===== src/rtl/mod4_down_seq_monitor.sv =====
// Sequence monitor for a 2-bit MOD-4 down counter: checks 3->2->1->0->3, declares lock, counts wraps and errors.
// Optional build macro HOLD_TOL_EN: when defined, a repeated sample (hold) is ignored instead of flagged as an error.
module mod4_down_seq_monitor #(
  parameter int unsigned LOCK_N = 4,
  parameter int unsigned WRAP_W = 8,
  parameter int unsigned ERR_W  = 8
) (
  input  logic              clk,
  input  logic              reset,
  input  logic [1:0]        count_in,
  input  logic              count_valid,
  output logic              locked,
  output logic              tc_pulse,
  output logic              err_pulse,
  output logic [WRAP_W-1:0] wrap_count,
  output logic [ERR_W-1:0]  err_count
);

  typedef enum logic [1:0] {
    IDLE   = 2'd0,
    ACQ    = 2'd1,
    LOCKED = 2'd2
  } state_t;

`ifdef HOLD_TOL_EN
  localparam bit HoldTol = 1'b1;
`else
  localparam bit HoldTol = 1'b0;
`endif

  // LOCK_N is limited to 1..15, so a 4-bit run counter never overflows.
  localparam logic [3:0] LockLim = 4'(LOCK_N);

  state_t     state;
  logic [1:0] prev;
  logic [3:0] run;

  logic [1:0] exp_next;
  logic [3:0] run_inc;
  logic       is_correct;
  logic       is_wrap;
  logic       is_error;

  // NOTE: every signal driven here gets a value on every path, so no latch is inferred.
  always_comb begin
    exp_next   = prev - 2'd1;
    run_inc    = run + 4'd1;
    is_correct = (count_in == exp_next);
    is_wrap    = is_correct && (prev == 2'd0);
    is_error   = !is_correct && !(HoldTol && (count_in == prev));
  end

  // NOTE: all state and outputs update with non-blocking assignments so every register sees pre-edge values.
  always_ff @(posedge clk) begin
    if (reset) begin
      state      <= IDLE;
      prev       <= 2'd0;
      run        <= 4'd0;
      locked     <= 1'b0;
      tc_pulse   <= 1'b0;
      err_pulse  <= 1'b0;
      wrap_count <= '0;
      err_count  <= '0;
    end else begin
      tc_pulse  <= 1'b0;
      err_pulse <= 1'b0;
      if (count_valid) begin
        unique case (state)
          IDLE: begin
            prev  <= count_in;
            run   <= 4'd0;
            state <= ACQ;
          end
          ACQ: begin
            if (is_correct) begin
              prev     <= count_in;
              run      <= run_inc;
              tc_pulse <= is_wrap;
              if (run_inc >= LockLim) begin
                state  <= LOCKED;
                locked <= 1'b1;
              end
            end else if (is_error) begin
              prev      <= count_in;
              run       <= 4'd0;
              err_pulse <= 1'b1;
              if (err_count != '1) err_count <= err_count + ERR_W'(1);
            end
          end
          LOCKED: begin
            if (is_correct) begin
              prev     <= count_in;
              tc_pulse <= is_wrap;
              // Wraps are counted only once lock is established; the locking edge itself does not count.
              if (is_wrap) wrap_count <= wrap_count + WRAP_W'(1);
            end else if (is_error) begin
              prev      <= count_in;
              run       <= 4'd0;
              err_pulse <= 1'b1;
              state     <= ACQ;
              locked    <= 1'b0;
              if (err_count != '1) err_count <= err_count + ERR_W'(1);
            end
          end
          default: begin
            state  <= IDLE;
            locked <= 1'b0;
          end
        endcase
      end
    end
  end

endmodule

===== config.mk =====
export PLATFORM = asap7
export DESIGN_NAME = mod4_down_seq_monitor
export DESIGN_NICKNAME = d
export VERILOG_FILES = /design/src/rtl/mod4_down_seq_monitor.sv
export SDC_FILE = /design/constraint.sdc
export NUM_CORES = 1
export LEC_CHECK = 0
export ABC_AREA = 0
export BUFFER_PORTS_ARGS = -buffer_cell BUFx4_ASAP7_75t_R
export CAP_MARGIN = 15
export CORE_UTILIZATION = 55
export CORNER = WC
export DETAILED_ROUTE_END_ITERATION = 7
export MAX_ROUTING_LAYER = M5
export PLACE_DENSITY = 0.77
export REMOVE_ABC_BUFFERS = 1
export SLEW_MARGIN = 20
export SYNTH_ARGS = -nofsm -noshare
export SYNTH_HDL_FRONTEND = slang
export SYNTH_SLANG_ARGS = --single-unit

===== constraint.sdc =====
# times in ps, capacitances in fF
create_clock -name clk -period 490 [get_ports clk]
set_clock_uncertainty 5 [all_clocks]
set_input_delay 73.5 -clock clk [delete_from_list [all_inputs] [get_ports clk]]
set_output_delay 73.5 -clock clk [all_outputs]
set_load 2 [all_outputs]

==> metrics.cfg, run 1 <==
[drt]
drtPass1Iterations = 4
wire_per_inst_um = 1.474
vias = 1394
drt-total-wl_um = 336
avgViaCountPerCell = 6.114
drc = 0
postRouteAntennaNets = 0
first_iter_violations = 20

[critical_path]
cp.arrival_ps = 482
crit_chain = XOR2x2 -> OR4x2 -> OR5x1 -> NAND2x1 -> OA211x2
end_kind = flip-flop
critical_path_class = reg -> reg
start_kind = flip-flop
critPathSlowestCell = DFFHQNx1
slowest_delay_ps = 119
required_ps = 545
cp_max_fo = 6
worst-path-buf-inv = 0
critPathTopFamily = simple AND/OR/NAND/NOR gates

[hold_path]
min_path_type = in -> reg

[timing]
layout_setup_ws_ps = 62.66
fmax_mhz = 2340
rsz0062_at_grt = no
hold_viol_final = 0
drv_slew = 0
fin_crit_ps = 427.3
holdWs_ps = 11.42
setup-violations-final = 0
setup_tns_ps = 0
relSlewSlack_pct = 49.22
fin_crit_sh_pct = 87.21
worstMarginPinSlew_ps = 162.5

[outcome]
status = complete, no violations

[cts]
clk_transition_reported_paths_ps = 76
clock_path_buffers = 2
cts_tree = built
cts-buffers-inserted = 3
cts_hold_buf = 0
cts_sinks = 27
post_cts_resized = 0
clk_latency_ps = 78
htree_levels = 1
cts_root_buffer = BUFx2
cts_setup_buffers = 0

[pwr]
vdd_ir_drop_max_mv = 1.787
powerDensity_nw_per_um2 = 4059
leakagePower_nw = 341.0

[die]
core_area_sq_um = 36.57
dieArea_sq_um = 67.03
boundaryPins = 24
dieHeight_um = 8.187
start_util_pct = 57.58
rows = 22
chipWidth_um = 8.187

[placement]
post_dp_cell_area_sq_um = 23.74
post-place-ws_ps = 67.46
dp.cells = 224
portBuffers = 23
dp_hpwl_um = 266.4
place.gp.congestion = 0.5064

[layout]
fillers = 206
multiInputGateArea_sq_um = 10.94
layout-drive-gt1-share_pct = 32.07
fin_area_sq_um = 24.39
final_common_cell = INVx1
area_delta_synth_final_pct = 15.86
instances_no_fill = 228
fin_nets = 190
seqCellArea_sq_um = 7.873
final_cell_mix = INVx1 (28), DFFHQNx1 (27), BUFx4 (23), OR3x1 (13), NOR2x1 (10)
antenna_cells = 0

[yosys]
ys_ff_latch = 27
ys_async_sr_fraction_pct = 0
yosys_warnings = 1
ys_seq_area_share_pct = 37.40
syn_area_per_cell_sq_um = 0.1246
postSynthCellCount = 169
ys_types = 31
syn_area_sq_um = 21.05
synthFlopType = DFFHQNx1

[global_route]
grt_pass1_wl_um = 591
grt_pass1_vias = 1426
grt-ovfl-total = 0
grt_max_degree = 18
grt_usage_pct = 8.731

[run]
cap_violations = 0

## per-layer routing
| layer | vias to the layer above | routed length [um] | share of wire (%) | GRT usage, % |
|---|---|---|---|---|
| M7 | - | 0 | 0 | - |
| M4 | 18 | 15 | 4.5 | 1.351 |
| M2 | 739 | 129 | 38 | 13.58 |
| M3 | 46 | 177 | 53 | 14.92 |
| M1 | 591 | - | - | - |
| M5 | 0 | 13 | 3.9 | 2.577 |
| M6 | 0 | 0 | 0 | - |
## worst reg2reg max path, stage by stage (launching register included)
cell      delay (ps)
DFFHQNx1         119
XOR2x2            61
OR4x2             86
OR5x1             80
NAND2x1           19
OA211x2           41
## cell type report
| cell class | instances | share of cell area, % |
|---|---|---|
| Sequential cell | 27 | 32.28 |
| Tap cell | 44 | 5.260 |
| Inverter | 28 | 5.021 |
| Timing Repair Buffer | 24 | 9.922 |
| Multi-Input combinational cell | 101 | 44.83 |
| Clock buffer | 4 | 2.690 |
## metrics by stage
step	util [%]	power, mW
2_1_floorplan	-	0.06127
3_3_place_gp	64.91	0.06399
3_5_place_dp	64.91	0.06414
4_1_cts	66.71	0.09928
5_1_grt	66.71	0.1010
6_report	66.71	0.09902
## cell usage after synthesis (all sizes together), types with 6 or more instances
cell type,n,share of area [%]
NOR2,10,4.2
OR3,13,5.4
OAI21,6,3.3
DFFHQN,27,37
BUF,13,4.8
OA211,7,3.9
NAND2,9,3.7
INV,28,5.8
AND2,6,2.5
AND3,8,3.3
## report_power, final
group | total (mW) | internal, mW | switching, mW
clock network | 0.0370 | 0.0210 | 0.0159
registers | 0.0530 | 0.0519 | 0.00100
logic | 0.00903 | 0.00398 | 0.00479
## state kept, by name, indices dropped and copies added, names as in the netlist
| name | flops |
|---|---|
| err_count | 8 |
| wrap_count | 8 |
| run | 4 |
| prev | 2 |
| state | 2 |
| err_pulse | 1 |
| locked | 1 |
| tc_pulse | 1 |
## path summary, 6_finish.rpt
check,startpoint,to,slack [ps],depth (start not counted)
setup / recovery,prev[1]$_SDFFE_PP0P_,wrap_count[4]$_SDFFE_PP0P_,63,5
hold reg to reg,locked$_SDFFE_PP0P_,locked$_SDFFE_PP0P_,78,1
setup reg to reg,prev[1]$_SDFFE_PP0P_,wrap_count[4]$_SDFFE_PP0P_,63,5
hold / removal,reset,err_count[7]$_SDFFE_PP0P_,11,2
## kinds of logic (layout without fill, tap and decap cells)
family	Yosys count	after routing	synth area share [%]
xor+xnor	6	6	4.709
buf+inv	41	56	10.66
compound gates	31	31	17.73
flops	27	27	37.40
simple gates	64	64	29.50
Power figures use the tool's default switching activity.
==> run 2, diff against run 1 <==
--- a/config.mk
+++ b/config.mk
@@ -11,7 +11,6 @@
 export CORE_UTILIZATION = 55
 export CORNER = WC
 export DETAILED_ROUTE_END_ITERATION = 7
-export MAX_ROUTING_LAYER = M5
 export PLACE_DENSITY = 0.77
 export REMOVE_ABC_BUFFERS = 1
 export SLEW_MARGIN = 20
==> run 2 against run 1 <==
Global-route usage is 2.3 points lower. Critical endpoint unchanged. Critical path depth stayed put. Register-to-register slack hardly changed. Combinational power hardly changed. Critical path type unchanged. Cell count stayed put. Fmax is 0.15% higher. Sequential power hardly changed. Sequential share of layout area stayed put. First-iteration DRC count is 25% higher. Core utilization stayed put. Power hardly changed. Non-clock buffer count stayed put.
==> metrics.cfg, run 2 (same netlist as run 1, synthesis figures left out) <==
[outcome]
status = complete, no violations

[global_route]
grt-ovfl-total = 0  ; unchanged
grt_pass1_wl_um = 569  ; -3.7%
grt_pass1_vias = 1385  ; -2.9%
grt_usage_pct = 6.437  ; -2.3 points
grt_max_degree = 18  ; unchanged

[layout]
seqCellArea_sq_um = 7.873  ; unchanged
layout-drive-gt1-share_pct = 32.07  ; unchanged
post-route-util_pct = 66.71  ; unchanged
fillers = 188  ; -8.7%
final_common_cell = INVx1
final_cell_mix = INVx1 (28), DFFHQNx1 (27), BUFx4 (23), OR3x1 (13), NOR2x1 (10)
fin_nets = 190  ; unchanged
fin_area_sq_um = 24.39  ; unchanged
multiInputGateArea_sq_um = 10.94  ; unchanged
area_delta_synth_final_pct = 15.86  ; unchanged
instances_no_fill = 228  ; unchanged
top_regs = err_count (8), wrap_count (8), run (4)
antenna_cells = 0  ; unchanged

[die]
boundaryPins = 24  ; unchanged
dieHeight_um = 8.187  ; unchanged
rows = 22  ; unchanged
chipWidth_um = 8.187  ; unchanged
core_area_sq_um = 36.57  ; unchanged
start_util_pct = 57.58  ; unchanged
dieArea_sq_um = 67.03  ; unchanged

[drt]
avgViaCountPerCell = 6.263  ; +2.4%
drtPass1Iterations = 2  ; -2
postRouteAntennaNets = 0  ; unchanged
wire_per_inst_um = 1.487  ; +0.89%
vias = 1428  ; +2.4%
drc = 0  ; unchanged
drt-total-wl_um = 339  ; +0.89%
first_iter_violations = 25  ; +25%

[critical_path]
start_kind = flip-flop
cp.arrival_ps = 481  ; about the same
required_ps = 545  ; about the same
critical_path_class = reg -> reg
reg2regPathDepth = 5  ; unchanged
cp_max_fo = 6  ; unchanged
end_kind = flip-flop

[hold_path]
min_path_cells = 2  ; unchanged
min_path_type = in -> reg

[cts]
clk_latency_ps = 79  ; about the same
cts_hold_buf = 0  ; unchanged
cts_sinks = 27  ; unchanged
cts-buffers-inserted = 3  ; unchanged
htree_levels = 1  ; unchanged
cts_setup_buffers = 0  ; unchanged
cts_tree = built
clk_transition_reported_paths_ps = 76  ; about the same
post_cts_resized = 0  ; unchanged
cts_root_buffer = BUFx2
clock_path_buffers = 2  ; unchanged

[timing]
drv_slew = 0  ; unchanged
fin_crit_sh_pct = 87.09  ; -0.13 points
rsz0062_at_grt = no
hold_viol_final = 0  ; unchanged
fin_crit_ps = 426.7  ; -0.6246 ps
relSlewSlack_pct = 47.37  ; -1.8 points
setup_tns_ps = 0  ; unchanged
fmax_mhz = 2343  ; +0.15%
setup-violations-final = 0  ; unchanged
worstMarginPinSlew_ps = 168.4  ; +5.917 ps

[placement]
place.gp.congestion = 0.4635  ; -8.5%
dp_hpwl_um = 271.3  ; +1.8%
post_dp_cell_area_sq_um = 23.74  ; unchanged
portBuffers = 23  ; unchanged
dp.cells = 224  ; unchanged

[pwr]
total_power_uw = 99.03  ; about the same
powerDensity_nw_per_um2 = 4060  ; about the same
vdd_ir_drop_max_mv = 1.808  ; +1.2%
leakagePower_nw = 341.0  ; unchanged

[run]
cap_violations = 0  ; unchanged

==> run 2: final timing paths <==
path                         from                         end  slack (ps)
min reg2reg   locked$_SDFFE_PP0P_         locked$_SDFFE_PP0P_          77
min                         reset   err_count[7]$_SDFFE_PP0P_          11
max reg2reg  prev[1]$_SDFFE_PP0P_  wrap_count[4]$_SDFFE_PP0P_          63
max          prev[1]$_SDFFE_PP0P_  wrap_count[4]$_SDFFE_PP0P_          63
==> run 2: worst max-delay path, stage by stage, from the launching register on <==
cell	delay (ps)
DFFHQNx1	119
XOR2x2	60
OR4x2	85
OR5x1	79
NAND2x1	18
OA211x2	41
==> run 2: power breakdown <==
group | switching, mW | internal (mW)
logic | 0.00480 | 0.00398
clock network | 0.0160 | 0.0210
registers | 0.00100 | 0.0519
==> run 2: layer usage <==
| metal | vias to the layer above | global-route usage, % | routed length [um] |
|---|---|---|---|
| M1 | 592 | - | - |
| M6 | 0 | 0 | 0 |
| M5 | 0 | 2.706 | 12 |
| M2 | 757 | 13.09 | 127 |
| M3 | 64 | 14.00 | 180 |
| M4 | 15 | 1.536 | 19 |
| M7 | - | 0 | 0 |
==> run 2: layout make-up <==
class	instances	area share [%]
tap	44	5.260
inverter	28	5.021
clock buffer	4	2.690
sequential	27	32.28
timing repair buffer	24	9.922
multi-input combinational	101	44.83
==> run 2: metrics by stage <==
stage          hold slack [ps]  worst slack, ps
6_report                 11.45            63.28
5_1_grt                  9.005            54.25
4_1_cts                  11.26            63.50
3_5_place_dp             79.75            68.40
3_3_place_gp             80.87            73.07
2_1_floorplan            59.82            86.30
==> run 3, diff against run 2 <==
--- a/config.mk
+++ b/config.mk
@@ -11,7 +11,7 @@
 export CORE_UTILIZATION = 55
 export CORNER = WC
 export DETAILED_ROUTE_END_ITERATION = 7
-export PLACE_DENSITY = 0.77
+export PLACE_DENSITY = 0.82
 export REMOVE_ABC_BUFFERS = 1
 export SLEW_MARGIN = 20
 export SYNTH_ARGS = -nofsm -noshare
==> run 3 against run 2 <==
Critical path depth is the same. Combinational power shrank 0.4%. Clock power shrank 28%.
==> metrics.cfg, run 3 (same netlist as run 1, synthesis figures left out) <==
[pwr]
powerDensity_nw_per_um2 = 3675  ; -9.5%
switchingPower_uw = 20.84  ; -4.2%
leakagePower_nw = 335.4  ; -1.7%
power_switching_share_pct = 23.47  ; +1.5 points
total_power_uw = 88.78  ; -10%
p_int_uw = 67.61  ; -12%
vdd_ir_drop_max_mv = 1.267  ; -30%
combPwrFrac_pct = 10.1  ; +1.0 points
share_seq_of_total_power_pct = 59.7  ; +6.2 points
clkPwrFrac_pct = 30.2  ; -7.1 points

[global_route]
grt_usage_pct = 6.346  ; -0.092 points
grt_pass1_vias = 1366  ; -1.4%
grt_max_degree = 18  ; unchanged
grt_pass1_wl_um = 563  ; -1.1%
grt-ovfl-total = 0  ; unchanged

[die]
boundaryPins = 24  ; unchanged
core_area_sq_um = 36.57  ; unchanged
chipWidth_um = 8.187  ; unchanged
rows = 22  ; unchanged
start_util_pct = 57.58  ; unchanged
dieHeight_um = 8.187  ; unchanged
dieArea_sq_um = 67.03  ; unchanged

[placement]
post-place-ws_ps = 69.87  ; +1.473 ps
place.gp.congestion = 0.4710  ; +1.6%
dp_hpwl_um = 261.3  ; -3.7%
portBuffers = 23  ; unchanged

[drt]
drtPass1Iterations = 2  ; unchanged
drt-total-wl_um = 327  ; -3.5%
drc = 0  ; unchanged
wl_m3_um = 167  ; -7.2%
vias = 1413  ; -1.1%
wl_m2_um = 123  ; -3.1%
postRouteAntennaNets = 0  ; unchanged
first_iter_violations = 26  ; +4.0%
wl_m4_um = 26  ; +37%
avgViaCountPerCell = 6.197  ; -1.1%
wire_per_inst_um = 1.434  ; -3.5%

[cts]
post_cts_resized = 0  ; unchanged
cts-buffers-inserted = 3  ; unchanged
clock_path_buffers = 2  ; unchanged
htree_levels = 1  ; unchanged
cts_root_buffer = BUFx2
cts_sinks = 27  ; unchanged
cts_tree = built
cts_hold_buf = 0  ; unchanged
cts_setup_buffers = 0  ; unchanged
clk_transition_reported_paths_ps = 69  ; -7 ps
clk_latency_ps = 76  ; -3 ps

[critical_path]
start_kind = flip-flop
cp.arrival_ps = 476  ; -5 ps
cp_max_fo = 6  ; unchanged
critical_path_class = reg -> reg
rrSetupSlack_ps = 65  ; about the same
required_ps = 541  ; -3 ps
end_kind = flip-flop

[timing]
fin_crit_sh_pct = 86.80  ; -0.28 points
hold_viol_final = 0  ; unchanged
drv_slew = 0  ; unchanged
rsz0062_at_grt = no
worstMarginPinSlew_ps = 162.7  ; -5.686 ps
fmax_mhz = 2351  ; +0.32%
layout_setup_ws_ps = 64.66  ; +1.377 ps
fin_crit_ps = 425.3  ; -1.377 ps
setup_tns_ps = 0  ; unchanged
relSlewSlack_pct = 49.15  ; +1.8 points
setup-violations-final = 0  ; unchanged

[layout]
fillers = 195  ; +3.7%
final_common_cell = INVx1
area_delta_synth_final_pct = 14.75
top_regs = err_count (8), wrap_count (8), run (4)
layout-drive-gt1-share_pct = 32.07  ; unchanged
fin_nets = 190  ; unchanged
post-route-util_pct = 66.07  ; -0.64 points
final_cell_mix = INVx1 (28), DFFHQNx1 (27), BUFx4 (23), OR3x1 (13), NOR2x1 (10)
antenna_cells = 0  ; unchanged

[outcome]
status = complete, no violations

[hold_path]
min_path_type = in -> reg

[run]
cap_violations = 0  ; unchanged

## run 3: changes by cell type in the layout (fill, tap and decap cells not counted)
cell / before / now
BUFx10: 0 / 1
BUFx24: 1 / 0
## run 3: power by group through the flow
stage | combinational (mW) | sequential [mW] | clock (mW)
3_3_place_gp | 0.00886 | 0.0551 | 0
2_1_floorplan | 0.00625 | 0.0550 | 0
6_report | 0.00899 | 0.0530 | 0.0268
5_1_grt | 0.00939 | 0.0531 | 0.0284
3_5_place_dp | 0.00897 | 0.0552 | 0
4_1_cts | 0.00902 | 0.0530 | 0.0272
## run 3: worst paths after layout
kind / startpoint / to / cells past startpoint
setup / recovery: prev[1]$_SDFFE_PP0P_ / wrap_count[4]$_SDFFE_PP0P_ / 5
setup reg to reg: prev[1]$_SDFFE_PP0P_ / wrap_count[4]$_SDFFE_PP0P_ / 5
hold reg to reg: locked$_SDFFE_PP0P_ / locked$_SDFFE_PP0P_ / 1
hold / removal: reset / err_count[7]$_SDFFE_PP0P_ / 2
## run 3: area by class of cell
type / count / area (sq um) / area share, %
Clock buffer: 4 / 0.4228 / 1.750
Sequential cell: 27 / 7.873 / 32.59
Multi-Input combinational cell: 101 / 10.94 / 45.26
Tap cell: 44 / 1.283 / 5.311
Inverter: 28 / 1.225 / 5.069
Timing Repair Buffer: 24 / 2.420 / 10.02
## run 3: worst max-delay path, stage by stage (launching register included)
cell and delay, ps:
DFFHQNx1 118, XOR2x2 60, OR4x2 84, OR5x1 80, NAND2x1 18, OA211x2 41
## run 3: metrics by stage
step | area, sq um | instances | hold slack [ps]
6_report | 24.16 | 228 | 15.55
5_1_grt | 24.16 | 228 | 12.71
4_1_cts | 24.16 | 228 | 14.91
3_5_place_dp | 23.74 | 224 | 80.72
3_3_place_gp | 23.74 | 224 | 80.66
2_1_floorplan | 20.03 | 156 | 59.82
## run 3: per-layer routing
metal / GRT usage [%] / share of wire [%]
M2: 13.66 / 38
M3: 13.33 / 51
M4: 1.597 / 8.0
M5: 2.320 / 3.1
M6: 0 / 0
M7: 0 / 0
